`config.mk`:
```
export PLATFORM = ihp-sg13g2
export DESIGN_NAME = kaf_readout_seq
export DESIGN_NICKNAME = d
export VERILOG_FILES = /design/src/rtl/kaf_readout_seq.sv
export SDC_FILE = /design/constraint.sdc
export NUM_CORES = 1
export LEC_CHECK = 0
export ABC_CLOCK_PERIOD_IN_PS = 1400
export BUFFER_PORTS_ARGS = -buffer_cell sg13g2_buf_2
export CAP_MARGIN = 10
export CORE_MARGIN = 20
export CORE_UTILIZATION = 50
export DETAILED_ROUTE_END_ITERATION = 16
export PLACE_DENSITY = 0.81
export RECOVER_POWER = 25
export SYNTH_ARGS = -nofsm -noshare
export SYNTH_HDL_FRONTEND = slang
export SYNTH_SLANG_ARGS = --single-unit
```
`constraint.sdc`:
```
create_clock -name clk -period 1.4 [get_ports clk]
set_input_delay 0.28 -clock clk [delete_from_list [all_inputs] [get_ports clk]]
set_output_delay 0.28 -clock clk [all_outputs]
set_load 0.05 [all_outputs]
```
`src/rtl/kaf_readout_seq.sv`:
```
// KAF CCD + AD9826 full-frame readout sequencer.
// Generates the CCD and digitiser clocks for each row and streams the captured
// pixel bytes (high byte first) to the TX FIFO. Rows start only when the FIFO
// has room for a whole row, so a row is never interrupted once started.
module kaf_readout_seq #(
    parameter int unsigned N_ROWS   = 512,
    parameter int unsigned N_COLS   = 768,
    parameter int unsigned AD_PIPE  = 3,
    parameter int unsigned V_CYC    = 16,
    parameter int unsigned H_SETTLE = 32,
    parameter int unsigned AMP_CYC  = 1024
) (
    input  logic       clk,
    input  logic       rst_n,
    input  logic       start,
    input  logic       abort,
    input  logic       row_room,
    input  logic       fifo_full,
    input  logic [7:0] ad_data,
    output logic       busy,
    output logic       done,
    output logic       overrun,
    output logic [7:0] pix_data,
    output logic       pix_wr,
    output logic       kaf_v1,
    output logic       kaf_v2,
    output logic       kaf_h1,
    output logic       kaf_r,
    output logic       kaf_amp,
    output logic       ad_cdsclk1,
    output logic       ad_cdsclk2,
    output logic       ad_adclk
);

    localparam int unsigned NSlots = N_COLS + AD_PIPE;
    localparam int unsigned CntMax = (AMP_CYC > V_CYC) ?
                                     ((AMP_CYC > H_SETTLE) ? AMP_CYC : H_SETTLE) :
                                     ((V_CYC > H_SETTLE) ? V_CYC : H_SETTLE);
    localparam int unsigned CntW   = (CntMax > 1) ? $clog2(CntMax) : 1;
    localparam int unsigned RowW   = (N_ROWS > 1) ? $clog2(N_ROWS) : 1;
    localparam int unsigned SlotW  = (NSlots > 1) ? $clog2(NSlots) : 1;

    typedef enum logic [2:0] {
        StIdle, StAmpOn, StWaitRoom, StVxferA, StVxferB, StHsettle, StPixel, StDone
    } state_e;

    state_e           state_q, state_d;
    logic [CntW-1:0]  cnt_q, cnt_d;
    logic [RowW-1:0]  row_q, row_d;
    logic [SlotW-1:0] slot_q, slot_d;
    logic [2:0]       phase_q, phase_d;
    logic             overrun_q, overrun_d;
    logic [7:0]       pix_data_q, pix_data_d;
    logic             pix_wr_q, pix_wr_d;
    logic             busy_q, busy_d, done_q, done_d, amp_q, amp_d;
    logic             v1_q, v1_d, v2_q, v2_d, h1_q, h1_d, r_q, r_d;
    logic             cds1_q, cds1_d, cds2_q, cds2_d, adclk_q, adclk_d;
    logic             pix_d;

    // Next-state sequencing; outputs are decoded from the next state so that
    // every output is a flop that matches the state it is in.
    always_comb begin
        state_d    = state_q;
        cnt_d      = cnt_q;
        row_d      = row_q;
        slot_d     = slot_q;
        phase_d    = phase_q;
        overrun_d  = overrun_q;
        pix_data_d = pix_data_q;
        pix_wr_d   = 1'b0;

        // The byte on the bus this cycle is written regardless of FIFO state.
        if (pix_wr_q && fifo_full) overrun_d = 1'b1;

        unique case (state_q)
            StIdle: begin
                if (start && !abort) begin
                    state_d   = StAmpOn;
                    cnt_d     = '0;
                    row_d     = '0;
                    overrun_d = 1'b0;
                end
            end
            StAmpOn: begin
                cnt_d = cnt_q + CntW'(1);
                if (cnt_q == CntW'(AMP_CYC - 1)) begin
                    state_d = StWaitRoom;
                    cnt_d   = '0;
                end
            end
            StWaitRoom: begin
                if (row_room) begin
                    state_d = StVxferA;
                    cnt_d   = '0;
                end
            end
            StVxferA: begin
                cnt_d = cnt_q + CntW'(1);
                if (cnt_q == CntW'(V_CYC - 1)) begin
                    state_d = StVxferB;
                    cnt_d   = '0;
                end
            end
            StVxferB: begin
                cnt_d = cnt_q + CntW'(1);
                if (cnt_q == CntW'(V_CYC - 1)) begin
                    state_d = StHsettle;
                    cnt_d   = '0;
                end
            end
            StHsettle: begin
                cnt_d = cnt_q + CntW'(1);
                if (cnt_q == CntW'(H_SETTLE - 1)) begin
                    state_d = StPixel;
                    cnt_d   = '0;
                    slot_d  = '0;
                    phase_d = '0;
                end
            end
            StPixel: begin
                phase_d = phase_q + 3'd1;
                // Early slots only flush the AD9826 pipeline.
                if ((phase_q == 3'd3 || phase_q == 3'd7) && slot_q >= SlotW'(AD_PIPE)) begin
                    pix_wr_d   = 1'b1;
                    pix_data_d = ad_data;
                end
                if (phase_q == 3'd7) begin
                    slot_d = slot_q + SlotW'(1);
                    if (slot_q == SlotW'(NSlots - 1)) begin
                        if (row_q == RowW'(N_ROWS - 1)) begin
                            state_d = StDone;
                        end else begin
                            row_d   = row_q + RowW'(1);
                            state_d = StWaitRoom;
                        end
                    end
                end
            end
            StDone: begin
                state_d = StIdle;
            end
            default: begin
                state_d = StIdle;
            end
        endcase

        if (state_q != StIdle && abort) begin
            state_d  = StIdle;
            pix_wr_d = 1'b0;
        end

        if (state_d == StIdle) pix_data_d = 8'h00;

        pix_d   = (state_d == StPixel);
        busy_d  = (state_d != StIdle);
        amp_d   = (state_d != StIdle);
        done_d  = (state_d == StDone);
        v1_d    = (state_d != StVxferA);
        v2_d    = (state_d == StVxferA);
        r_d     = pix_d && (phase_d == 3'd0);
        h1_d    = pix_d && (phase_d < 3'd4);
        adclk_d = pix_d && (phase_d < 3'd4);
        cds1_d  = pix_d && (phase_d == 3'd2);
        cds2_d  = pix_d && (phase_d == 3'd6);
    end

    // State and registered outputs with synchronous active-low reset.
    always_ff @(posedge clk) begin
        if (!rst_n) begin
            state_q    <= StIdle;
            cnt_q      <= '0;
            row_q      <= '0;
            slot_q     <= '0;
            phase_q    <= '0;
            overrun_q  <= 1'b0;
            pix_data_q <= 8'h00;
            pix_wr_q   <= 1'b0;
            busy_q     <= 1'b0;
            done_q     <= 1'b0;
            amp_q      <= 1'b0;
            v1_q       <= 1'b1;
            v2_q       <= 1'b0;
            h1_q       <= 1'b0;
            r_q        <= 1'b0;
            cds1_q     <= 1'b0;
            cds2_q     <= 1'b0;
            adclk_q    <= 1'b0;
        end else begin
            state_q    <= state_d;
            cnt_q      <= cnt_d;
            row_q      <= row_d;
            slot_q     <= slot_d;
            phase_q    <= phase_d;
            overrun_q  <= overrun_d;
            pix_data_q <= pix_data_d;
            pix_wr_q   <= pix_wr_d;
            busy_q     <= busy_d;
            done_q     <= done_d;
            amp_q      <= amp_d;
            v1_q       <= v1_d;
            v2_q       <= v2_d;
            h1_q       <= h1_d;
            r_q        <= r_d;
            cds1_q     <= cds1_d;
            cds2_q     <= cds2_d;
            adclk_q    <= adclk_d;
        end
    end

    assign busy       = busy_q;
    assign done       = done_q;
    assign overrun    = overrun_q;
    assign pix_data   = pix_data_q;
    assign pix_wr     = pix_wr_q;
    assign kaf_v1     = v1_q;
    assign kaf_v2     = v2_q;
    assign kaf_h1     = h1_q;
    assign kaf_r      = r_q;
    assign kaf_amp    = amp_q;
    assign ad_cdsclk1 = cds1_q;
    assign ad_cdsclk2 = cds2_q;
    assign ad_adclk   = adclk_q;

endmodule
```
==> metrics.md, run 1 <==
| Metric | Value |
|---|---|
| Synth warn | 1 |
| Antenna Nets Post-Route | 0 |
| Crit Path Category | reg -> reg |
| Max Buffers Root-to-Sink | 2 |
| Rows | 27 |
| Syn avg cell area | around 15 µm² |
| Die height | 145 µm |
| Number of tap instances | 0 |
| Post-synth design cell area | roughly 5500 µm² |
| CP Max Fanout | 6 |
| Avg WL per Cell | roughly 21 µm |
| Skew final | ~0.0073 ns |
| Final worst path period share | 102% |
| Yosys cell types | 35 |
| Top FF cell, synth | dfrbpq_1 |
| Hold Buf Count CTS | 0 |
| First-pass GRT wire length | 17000 µm |
| Hold/Removal Path Class | in -> reg |
| Sink Count | 53 |
| Clk slew on worst S/H paths | 0.05 ns |
| Post-Route Utilization | roughly two thirds |
| Count of pins over their slew limit | 0 |
| Leakage power | 260 nW |
| Total power draw | 2.78 mW |
| Max-fanout violation count | 0 |
| RSZ-0062 raised after global routing | true |
| Syn Inst Count | about 370 |
| DRC | 0 |
| CTS tree | built |
| GPL Wtd Cong | ~0.55 |
| IO Count | 34 |
| Vias in the first global route | between 2000 and 3000 |
| Initial core utilization | about half |
| Initial DRC count | between 200 and 250 |
| WP data arrival | around 1.5 ns |
| Seq/Total Area, Yosys | 47.0% |
| Root Driver | buf_4 |
| Skew-Pair Late Insertion Delay | about 0.23 ns |
| Largest net degree at the start of global routing | 9 |
| Failing checks | setup timing |
| # H-tree levels | 3 |
| Total die area | 21000 µm² |
| Outcome | finished, violations left |
| Die X | between 100 and 150 µm |
| Placement Setup Slack | approximately 0.0065 ns |
| Data required, critical path | 1.50 ns |
| Port-buffer cells | 33 |
| Routed vias/inst | 5.97 |
| PnR worst setup slack | -0.0296 ns |
| Layout Cells excl Fill | 528 |
| Design Area, Final | between 6000 and 7000 µm² |
| Hpwl dp | approximately 8100 µm |
| Pwr Density | approximately 400 nW/µm² |
| Synth-to-Final Area Change | 26.5% |
| Seq cells post-synth | between 50 and 60 |
| Overflow after GRT | 0 |
| Worst path cell trace | nand4_1 > buf_1 > nor4_2 > a22oi_1 > a221oi_1 > nand4_1 > nor3_1 |
| Dpl cell area | between 6000 and 7000 µm² |
| TritonCTS Buffers | 9 |
| Max-Cap Viols | 0 |
| # setup viols final | 1 |
| # placed instances | 496 |
| TritonRoute pass-1 iters | 4 |
| Max Clock Freq | between 0.6 and 0.7 GHz |
| CP max stage cell | dfrbpq_2 |
| Initial antenna violation count | 0 |
| GRT Total Usage | a little under 7% |
| Final nets | roughly 540 |
| Crit end category | flip-flop |
| Via Count | ~3200 |
| Reg-to-reg slack, setup | -0.03 ns |
| Share of post-route cells with drive strength above 1 | between 10% and 20% |
| VDD IR max | roughly 0.0047 V |
| Ant diodes | 0 |
| Worst slew margin | between 90% and 100% |
| Core box area | roughly 11000 µm² |
| Post-route minimum period | 1.43 ns |
| Worst slew pin tran | 0.250 ns |
| Most used cell, CP | nand4_1 |
| CP Launch Type | flip-flop |
| Final wirelength | roughly 11000 µm |
| Worst stage delay on the critical path | about 0.23 ns |
| Final hold violation count | 0 |
## path summary, 6_finish.rpt
check,from,end,cells after the start
setup / recovery,cnt_q[6]$_SDFFE_PN0P_,kaf_r$_SDFF_PN0_,7
hold / removal,fifo_full,overrun$_SDFF_PN0_,3
setup reg to reg,cnt_q[6]$_SDFFE_PN0P_,kaf_r$_SDFF_PN0_,7
hold reg to reg,overrun$_SDFF_PN0_,overrun$_SDFF_PN0_,2
## kinds of logic (layout without fill, tap and decap cells)
family	after synthesis	after routing	share of synthesized area, %
muxes	2	2	0.657
DFF	53	53	47.0
xor gates and xnor gates	4	4	1.05
other	1	53	0.131
and+or+nand+nor	190	190	32.0
AOI/OAI and AO/OA	86	86	15.2
buffers and inverters	30	140	3.94
## power by group
part           internal [mW]  switching (mW)
registers               2.05         0.00578
clock network          0.244           0.333
logic                 0.0479           0.104
total                   2.34           0.442
## cells in the mapped netlist, types with 7 or more instances
cell type	count	area [µm²]
nand2b_1	17	154
and2_1	8	72.6
nor3_1	20	181
nor2b_1	7	63.5
buf_1	8	58.1
dfrbpq_1	53	2600
nor2_1	43	312
o21ai_1	35	318
nand2_1	28	203
a22oi_1	8	86.8
nand3b_1	8	102
nand4_1	14	152
nor4_1	8	87.1
inv_1	14	76.2
nand3_1	11	99.8
a21oi_1	34	308
## metal layers
layer / GRT usage [%] / vias to the layer above / wire, µm
Metal1: - / 1617 / -
Metal2: 17.6 / 1394 / 5730
Metal3: 10.2 / 134 / 4570
Metal4: 0.175 / 5 / 608
Metal5: 0 / - / 46
## critical path, delay by kind of cell, from the launching register on
kind	cells	cell delay [ns]
flip-flops	1	0.23
buffers and inverters	1	0.12
AND/OR/NAND/NOR	4	0.61
AO/OA/AOI/OAI	2	0.34
## stage by stage
| step | setup TNS [ns] | hold slack, ns |
|---|---|---|
| floorplan | 0 | 0.272 |
| finish | -0.0296 | 0.241 |
| detailed placement | 0 | 0.288 |
| global route | -0.749 | 0.225 |
| global placement | 0 | 0.280 |
| CTS | 0 | 0.240 |
## flip-flops by register name, indices dropped and copies added (netlist names), 3 cells and up
signal    flops
state_q       3
row_q         9
cnt_q        10
slot_q       10
phase_q       3
pix_data      8
## cell usage in the layout, fill, tap and decap left out, drive strengths merged
master / synthesis / routed
a21o: 3 / 3
a21oi: 36 / 36
a221oi: 4 / 4
a22oi: 8 / 8
and2: 8 / 8
and3: 3 / 3
and4: 5 / 5
buf: 16 / 123
dfrbpq: 53 / 53
inv: 14 / 17
mux2: 2 / 2
nand2: 28 / 28
nand2b: 17 / 17
nand3: 11 / 11
nand3b: 8 / 8
nand4: 14 / 14
nor2: 46 / 46
nor2b: 7 / 7
nor3: 21 / 21
nor4: 9 / 9
o21ai: 35 / 35
or2: 6 / 6
or3: 2 / 2
or4: 5 / 5
tiehi: 1 / 53
xnor2: 3 / 3
xor2: 1 / 1
## area by class of cell
class	instances	area, µm²
fillers	556	3700
clock inverters	3	16.3
inverters	14	76.2
tie cells	53	385
clock buffers	9	131
repair buffers	114	934
multi-input cells	282	2820
flip-flops and latches	53	2620
## what timing repair did
action / 4_1_cts / 5_1_grt
resized for setup: 0 / 35
setup buffers: 1 / 19
pin swaps: 1 / 33
endpoints found under the hold margin: 0 / 0
endpoints found under the setup margin: 3 / 22
(Power assumes the default switching activity.)
==> run 2: changes to the inputs <==
CORE_ASPECT_RATIO = 0.7   (was default)
SETUP_SLACK_MARGIN = 0.1   (was default)
==> run 2 against run 1 <==
Worst hold slack gained 0.0018 ns; global-route usage rose by 0.64 points; sequential share of layout area decreased by 2.2 points; clock power up 2%; largest power group unchanged; critical path depth rose by 1; clock skew up 0.0091 ns; critical path type unchanged; clock-buffer cell count stayed put; first-iteration DRC count grew 42%; non-clock buffer count rose by 47; worst setup slack lost 0.079 ns; the flow still finishes with violations (setup timing).
==> metrics.md, run 2 (synthesis results as in run 1) <==
| Metric | Value |
|---|---|
| Outcome | finished, violations left (unchanged) |
| Failing checks | setup timing (unchanged) |
| Final wirelength | 13900 µm (was 11000 µm) |
| Most used cell, CP | or4_1 (was nand4_1) |
| Post-route minimum period | 1.51 ns (was 1.43 ns) |
| Most frequent cells in the layout | 104 x buf_1, 53 x tiehi, 50 x buf_2 (was 82 x buf_1, 53 x tiehi, 43 x nor2_1) |
| CP top delay family | simple AND/OR/NAND/NOR gates (unchanged) |
| # setup viols final | 16 (was 1) |
| Overflow after GRT | 0 (unchanged) |
| Total die area | 21200 µm² (was 21000 µm²) |
| Crit end category | flip-flop (unchanged) |
| Max Clock Freq | 0.663 GHz (was 0.699 GHz) |
| WP data arrival | 1.63 ns (was 1.53 ns) |
| Crit path capture | pix_data[3]$_SDFFE_PP0P_ (was kaf_r$_SDFF_PN0_) |
| Footprint of the multi-input gates | 2860 µm² (was 2820 µm²) |
| Worst slew margin | 89.3% (was 90.0%) |
| First-pass GRT wire length | 18300 µm (was 17000 µm) |
| Grt Metal3 use | 11.6% (was 10.2%) |
| Max Buffers Root-to-Sink | 2 (unchanged) |
| CP Max Fanout | 8 (was 6) |
| Clk slew on worst S/H paths | 0.05 ns (about the same) |
| R2R depth | 8 (was 7) |
| Die X | 166 µm (was 145 µm) |
| CTS tree | built (unchanged) |
| R2r endpoint | pix_data[3]$_SDFFE_PP0P_ (was kaf_r$_SDFF_PN0_) |
| Total power draw | 2.82 mW (was 2.78 mW) |
| Worst path bufs/invs | 2 (was 1) |
| Core box area | 10400 µm² (was 10700 µm²) |
| Routed vias/inst | 6.11 (was 5.97) |
| Vias in the first global route | 3077 (was 2977) |
| Worst Hold Depth | 3 (unchanged) |
| Reg2reg start | slot_q[4]$_SDFFE_PN0P_ (was cnt_q[6]$_SDFFE_PN0P_) |
| Reg-to-reg slack, setup | -0.11 ns (was -0.03 ns) |
| Worst stage delay on the critical path | 0.25 ns (was 0.23 ns) |
| Number of tap instances | 0 (unchanged) |
| Pwr Density | 378 nW/µm² (was 398 nW/µm²) |
| Root Driver | buf_4 (unchanged) |
| Count of pins over their slew limit | 0 (unchanged) |
| Fill count | 473 (was 556) |
| Setup crit start | slot_q[4]$_SDFFE_PN0P_ (was cnt_q[6]$_SDFFE_PN0P_) |
| CP Depth | 8 (was 7) |
| Final nets | 588 (was 541) |
| Sink Count | 53 (unchanged) |
| Skew final | 0.0163 ns (was 0.00727 ns) |
| Rows | 22 (was 27) |
| DRC | 0 (unchanged) |
| Final hold violation count | 0 (unchanged) |
| Ant diodes | 0 (unchanged) |
| Crit Path Category | reg -> reg (unchanged) |
| Data required, critical path | 1.52 ns (was 1.50 ns) |
| TritonRoute pass-1 iters | 4 (unchanged) |
| Top flop regs | cnt_q: 10 flops, slot_q: 10 flops, row_q: 9 flops (unchanged) |
| Grt peak-use layer | Metal2 (unchanged) |
| # H-tree levels | 3 (unchanged) |
| Hold/Removal Path Class | in -> reg (unchanged) |
| CP Launch Type | flip-flop (unchanged) |
| Skew-Pair Late Insertion Delay | 0.25 ns (was 0.23 ns) |
| Share of post-route cells with drive strength above 1 | 22.3% (was 15.2%) |
| Initial DRC count | 289 (was 204) |
| VDD IR max | 0.0111 V (was 0.00469 V) |
| Avg WL per Cell | 24.1 µm (was 20.8 µm) |
| CP max stage cell | or4_1 (was dfrbpq_2) |
| Reg area | 2640 µm² (was 2620 µm²) |
| RSZ-0062 raised after global routing | true (unchanged) |
| Placement Setup Slack | -0.0316 ns (was 0.00649 ns) |
| PnR worst setup slack | -0.109 ns (was -0.0296 ns) |
| Worst path cell trace | or4_1 > or4_1 > o21ai_1 > buf_2 > nand2_2 > nor3_2 > buf_8 > nor3_1 (was nand4_1 > buf_1 > nor4_2 > a22oi_1 > a221oi_1 > nand4_1 > nor3_1) |
| TritonCTS Buffers | 9 (unchanged) |
| IO Count | 34 (unchanged) |
| Final worst path period share | 108% (was 102%) |
| GRT Metal2 Usage | 18.9% (was 17.6%) |
| Dpl cell area | 6600 µm² (was 6560 µm²) |
| GRT Total Usage | 7.39% (was 6.75%) |
| Max-fanout violation count | 0 (unchanged) |
| Initial core utilization | 53.0% (was 51.7%) |
| Design Area, Final | 7460 µm² (was 6980 µm²) |
| Commonest non-fill, non-tap cell in the layout | buf_1 (unchanged) |
| Via Count | 3516 (was 3150) |
| Synth-to-Final Area Change | 35.1% (was 26.5%) |
| Initial antenna violation count | 0 (unchanged) |
| Max-Cap Viols | 0 (unchanged) |
| Die height | 128 µm (was 145 µm) |
| Port-buffer cells | 33 (unchanged) |
| Antenna Nets Post-Route | 0 (unchanged) |
| Worst slew pin tran | 0.268 ns (was 0.250 ns) |
| GRT Metal4 Usage | 0.223% (was 0.175%) |
| GPL Wtd Cong | 0.498 (was 0.554) |
| Hold Buf Count CTS | 0 (unchanged) |
| Largest net degree at the start of global routing | 9 (unchanged) |
| Hpwl dp | 8770 µm (was 8100 µm) |
| Leakage power | 229 nW (was 260 nW) |
run 2: cell count changes in the layout (fill, tap and decap cells not counted), sizes merged:
cell / change
buf: +47
run 2: layout make-up:
cell class / instances / area share, %
Sequential cell: 53 / 35.3
Clock buffer: 9 / 1.75
Inverter: 14 / 1.05
Timing Repair Buffer: 161 / 18.2
Clock inverter: 3 / 0.219
Tie cell: 53 / 5.16
Multi-Input combinational cell: 282 / 38.3
run 2: how the worst min path moves through the flow:
stage | start | endpoint | slack (ns)
after floorplan | row_q[8]$_SDFFE_PN0P_ | row_q[8]$_SDFFE_PN0P_ | 0.27
after global placement | overrun$_SDFF_PN0_ | overrun$_SDFF_PN0_ | 0.27
after detailed placement | overrun$_SDFF_PN0_ | overrun$_SDFF_PN0_ | 0.29
after CTS | fifo_full | overrun$_SDFF_PN0_ | 0.22
after global routing | ad_data[2] | pix_data[2]$_SDFFE_PP0P_ | 0.23
final | ad_data[2] | pix_data[2]$_SDFFE_PP0P_ | 0.24
run 2: report_power, final:
group	switching, mW	internal, mW
Combinational	0.115	0.0638
Sequential	0.00515	2.05
Clock	0.345	0.244
Total	0.466	2.35
run 2: repair_timing:
item,in CTS,in global routing
gates cloned,0,0
gates resized for setup,16,65
setup buffers,9,50
endpoints found under the setup margin,32,48
pin swaps,16,42
run 2: metal layers:
metal   up-vias  wire length, µm  share of wire [%]
Metal5        -               27               0.19
Metal4        2             1130                8.1
Metal3      204             5600                 40
Metal2     1606             7100                 51
Metal1     1704                -                  -
run 2: tightest hold or removal path, stage by stage:
cell and delay [ns]:
buf_2 0.06, o21ai_1 0.09, nor3_1 0.03
run 2: metrics by stage:
| step | TNS (ns) | hold slack (ns) | utilization, % | instances |
|---|---|---|---|---|
| 2_1_floorplan | 0 | 0.272 | - | 418 |
| 3_3_place_gp | 0 | 0.274 | 63.4 | 504 |
| 3_5_place_dp | -0.0351 | 0.289 | 63.4 | 504 |
| 4_1_cts | 0 | 0.224 | 66.0 | 525 |
| 5_1_grt | -2.09 | 0.225 | 71.6 | 575 |
| 6_report | -1.05 | 0.242 | 71.6 | 575 |
==> run 3: changes to the inputs <==
CORE_UTILIZATION = 41   (was 50)
CTS_BUF_LIST = sg13g2_buf_8   (was default)
PLACE_DENSITY = 0.7   (was 0.81)
==> run 3 against run 2 <==
The run still ends with setup timing unresolved; global-route usage shrank 0.91 points; routed wire length is 12% lower; sequential cell count did not move; sequential power barely moved; die area is 16% higher; combinational power is essentially flat; largest cell class unchanged.
==> metrics.md, run 3 (synthesis results as in run 1) <==
| Metric | Value |
|---|---|
| Count of pins over their slew limit | 0 (unchanged) |
| Synth-to-Final Area Change | 36.1% (was 35.1%) |
| CP max stage cell | a221oi_1 (was or4_1) |
| Initial antenna violation count | 0 (unchanged) |
| DRC | 0 (unchanged) |
| Crit end category | flip-flop (unchanged) |
| Failing checks | setup timing (unchanged) |
| Layout Cells excl Fill | 562 (was 575) |
| Port-buffer cells | 33 (unchanged) |
| Number of tap instances | 0 (unchanged) |
| Routed vias/inst | 5.77 (was 6.11) |
| Worst slew margin | 90.3% (was 89.3%) |
| Outcome | finished, violations left (unchanged) |
| Reg-to-reg slack, setup | -0.04 ns (was -0.11 ns) |
| Share of post-route cells with drive strength above 1 | 21.9% (was 22.3%) |
| RSZ-0062 raised after global routing | true (unchanged) |
| Largest net degree at the start of global routing | 9 (unchanged) |
| Pwr Density | 412 nW/µm² (was 378 nW/µm²) |
| Metal3 wire len | 5090 µm (was 5600 µm) |
| Post-route minimum period | 1.44 ns (was 1.51 ns) |
| CP Max Fanout | 5 (was 8) |
| Placement Setup Slack | -0.0503 ns (was -0.0316 ns) |
| Reg2reg start | cnt_q[2]$_SDFFE_PN0P_ (was slot_q[4]$_SDFFE_PN0P_) |
| Most frequent cells in the layout | 93 x buf_1, 53 x tiehi, 44 x buf_2 (was 104 x buf_1, 53 x tiehi, 50 x buf_2) |
| Hpwl dp | 8840 µm (was 8770 µm) |
| Antenna Nets Post-Route | 0 (unchanged) |
| Ant diodes | 0 (unchanged) |
| Max Buffers Root-to-Sink | 2 (unchanged) |
| # setup viols final | 8 (was 16) |
| Fill count | 680 (was 473) |
| Max Clock Freq | 0.694 GHz (was 0.663 GHz) |
| CTS tree | built (unchanged) |
| First-pass GRT wire length | 18700 µm (was 18300 µm) |
| Leakage power | 353 nW (was 229 nW) |
| VDD IR max | 0.00813 V (was 0.0111 V) |
| Via Count | 3241 (was 3516) |
| R2R depth | 9 (was 8) |
| Final nets | 575 (was 588) |
| Root Driver | buf_8 (was buf_4) |
| Skew final | 0.00534 ns (was 0.0163 ns) |
| Rows | 24 (was 22) |
| Post-Route Utilization | 59.9% (was 71.6%) |
| Total die area | 24500 µm² (was 21200 µm²) |
| Die X | 179 µm (was 166 µm) |
| Initial DRC count | 241 (was 289) |
| Final worst path period share | 103% (was 108%) |
| Data required, critical path | 1.45 ns (was 1.52 ns) |
| Die height | 137 µm (was 128 µm) |
| WP data arrival | 1.49 ns (was 1.63 ns) |
| PnR worst setup slack | -0.0407 ns (was -0.109 ns) |
| Worst slew pin tran | 0.244 ns (was 0.268 ns) |
| TritonCTS Buffers | 9 (unchanged) |
| GRT Total Usage | 6.49% (was 7.39%) |
| # H-tree levels | 3 (unchanged) |
| TritonRoute pass-1 iters | 4 (unchanged) |
| GPL Wtd Cong | 0.471 (was 0.498) |
| Final hold violation count | 0 (unchanged) |
| Worst path cell trace | nand4_1 > buf_2 > buf_1 > nor4_2 > a21oi_2 > a221oi_1 > nand4_1 > buf_2 > nor3_2 (was or4_1 > or4_1 > o21ai_1 > buf_2 > nand2_2 > nor3_2 > buf_8 > nor3_1) |
| Worst Hold Depth | 2 (was 3) |
| Overflow after GRT | 0 (unchanged) |
| Worst stage delay on the critical path | 0.21 ns (was 0.25 ns) |
| DR WL Metal4 | 606 µm (was 1130 µm) |
| Hold path startpoint | overrun$_SDFF_PN0_ (was ad_data[2]) |
| Max-fanout violation count | 0 (unchanged) |
| CP Launch Type | flip-flop (unchanged) |
| Skew-Pair Late Insertion Delay | 0.18 ns (was 0.25 ns) |
| Max-Cap Viols | 0 (unchanged) |
| Hold EP | overrun$_SDFF_PN0_ (was pix_data[2]$_SDFFE_PP0P_) |
| Core box area | 12500 µm² (was 10400 µm²) |
| # placed instances | 511 (was 504) |
| Hold slack | 0.282 ns (was 0.242 ns) |
| Metal2 Wirelength | 6480 µm (was 7100 µm) |
| Vias in the first global route | 3127 (was 3077) |
| Initial core utilization | 44.0% (was 53.0%) |
| Crit Path Category | reg -> reg (unchanged) |
| Sink Count | 53 (unchanged) |
| Top flop regs | cnt_q: 10 flops, slot_q: 10 flops, row_q: 9 flops (unchanged) |
| Hold/Removal Path Class | reg -> reg (was in -> reg) |
| Final wirelength | 12200 µm (was 13900 µm) |
| Avg WL per Cell | 21.7 µm (was 24.1 µm) |
| Commonest non-fill, non-tap cell in the layout | buf_1 (unchanged) |
| Clk slew on worst S/H paths | 0.03 ns (was 0.05 ns) |
| IO Count | 34 (unchanged) |
| R2r endpoint | kaf_r$_SDFF_PN0_ (was pix_data[3]$_SDFFE_PP0P_) |
## run 3: changes by cell type in the layout (fill, tap and decap cells not counted), sizes merged
cell  previous run  this run
buf            170       157
## run 3: worst max path at each step
stage                               start  cells after the start                to
finish              cnt_q[2]$_SDFFE_PN0P_                      9  kaf_r$_SDFF_PN0_
global route        cnt_q[2]$_SDFFE_PN0P_                      9  kaf_r$_SDFF_PN0_
CTS                 cnt_q[5]$_SDFFE_PN0P_                      7  kaf_r$_SDFF_PN0_
detailed placement  cnt_q[2]$_SDFFE_PN0P_                      6  kaf_r$_SDFF_PN0_
global placement    cnt_q[9]$_SDFFE_PN0P_                      6  kaf_r$_SDFF_PN0_
floorplan           cnt_q[5]$_SDFFE_PN0P_                      6  kaf_r$_SDFF_PN0_
## run 3: cell type report
type | instances | area [µm²] | share of cell area, %
tie cells | 53 | 385 | 5.12
multi-input cells | 282 | 2900 | 38.6
inverters | 14 | 78.0 | 1.04
repair buffers | 148 | 1300 | 17.3
flip-flops and latches | 53 | 2630 | 34.9
clock inverters | 3 | 16.3 | 0.217
clock buffers | 9 | 212 | 2.82
## run 3: worst max-delay path: cells and delay by family (launching register included)
family / cells / cell delay [ns]
and+or+nand+nor: 4 / 0.47
buffers and inverters: 3 / 0.32
AOI/OAI and AO/OA: 2 / 0.31
DFF: 1 / 0.20
## run 3: repair_timing
action / in CTS / in global routing
hold buffers: 0 / 0
endpoints found under the setup margin: 26 / 40
setup buffers: 12 / 27
resized for setup: 14 / 69
pin swaps: 13 / 44
## run 3: where the power goes
| group | total, mW | switching [mW] | internal, mW |
|---|---|---|---|
| logic | 0.180 | 0.115 | 0.0653 |
| registers | 2.06 | 0.00516 | 2.06 |
| clock network | 0.852 | 0.372 | 0.480 |
| total | 3.09 | 0.492 | 2.60 |
## run 3: metal layers
layer | part of all wire (%) | vias to the layer above | track usage (%)
Metal5 | 0 | - | 0
Metal4 | 5.0 | 0 | 0.0898
Metal3 | 42 | 101 | 10.5
Metal2 | 53 | 1453 | 15.8
Metal1 | - | 1687 | -
## run 3: through the flow
step	setup TNS (ns)	cell area [µm²]	power, mW
5_1_grt	-1.06	7520	3.19
3_5_place_dp	-0.132	6620	2.22
4_1_cts	0	6980	3.08
6_report	-0.149	7520	3.09
3_3_place_gp	0	6620	2.22
2_1_floorplan	0	5900	2.16
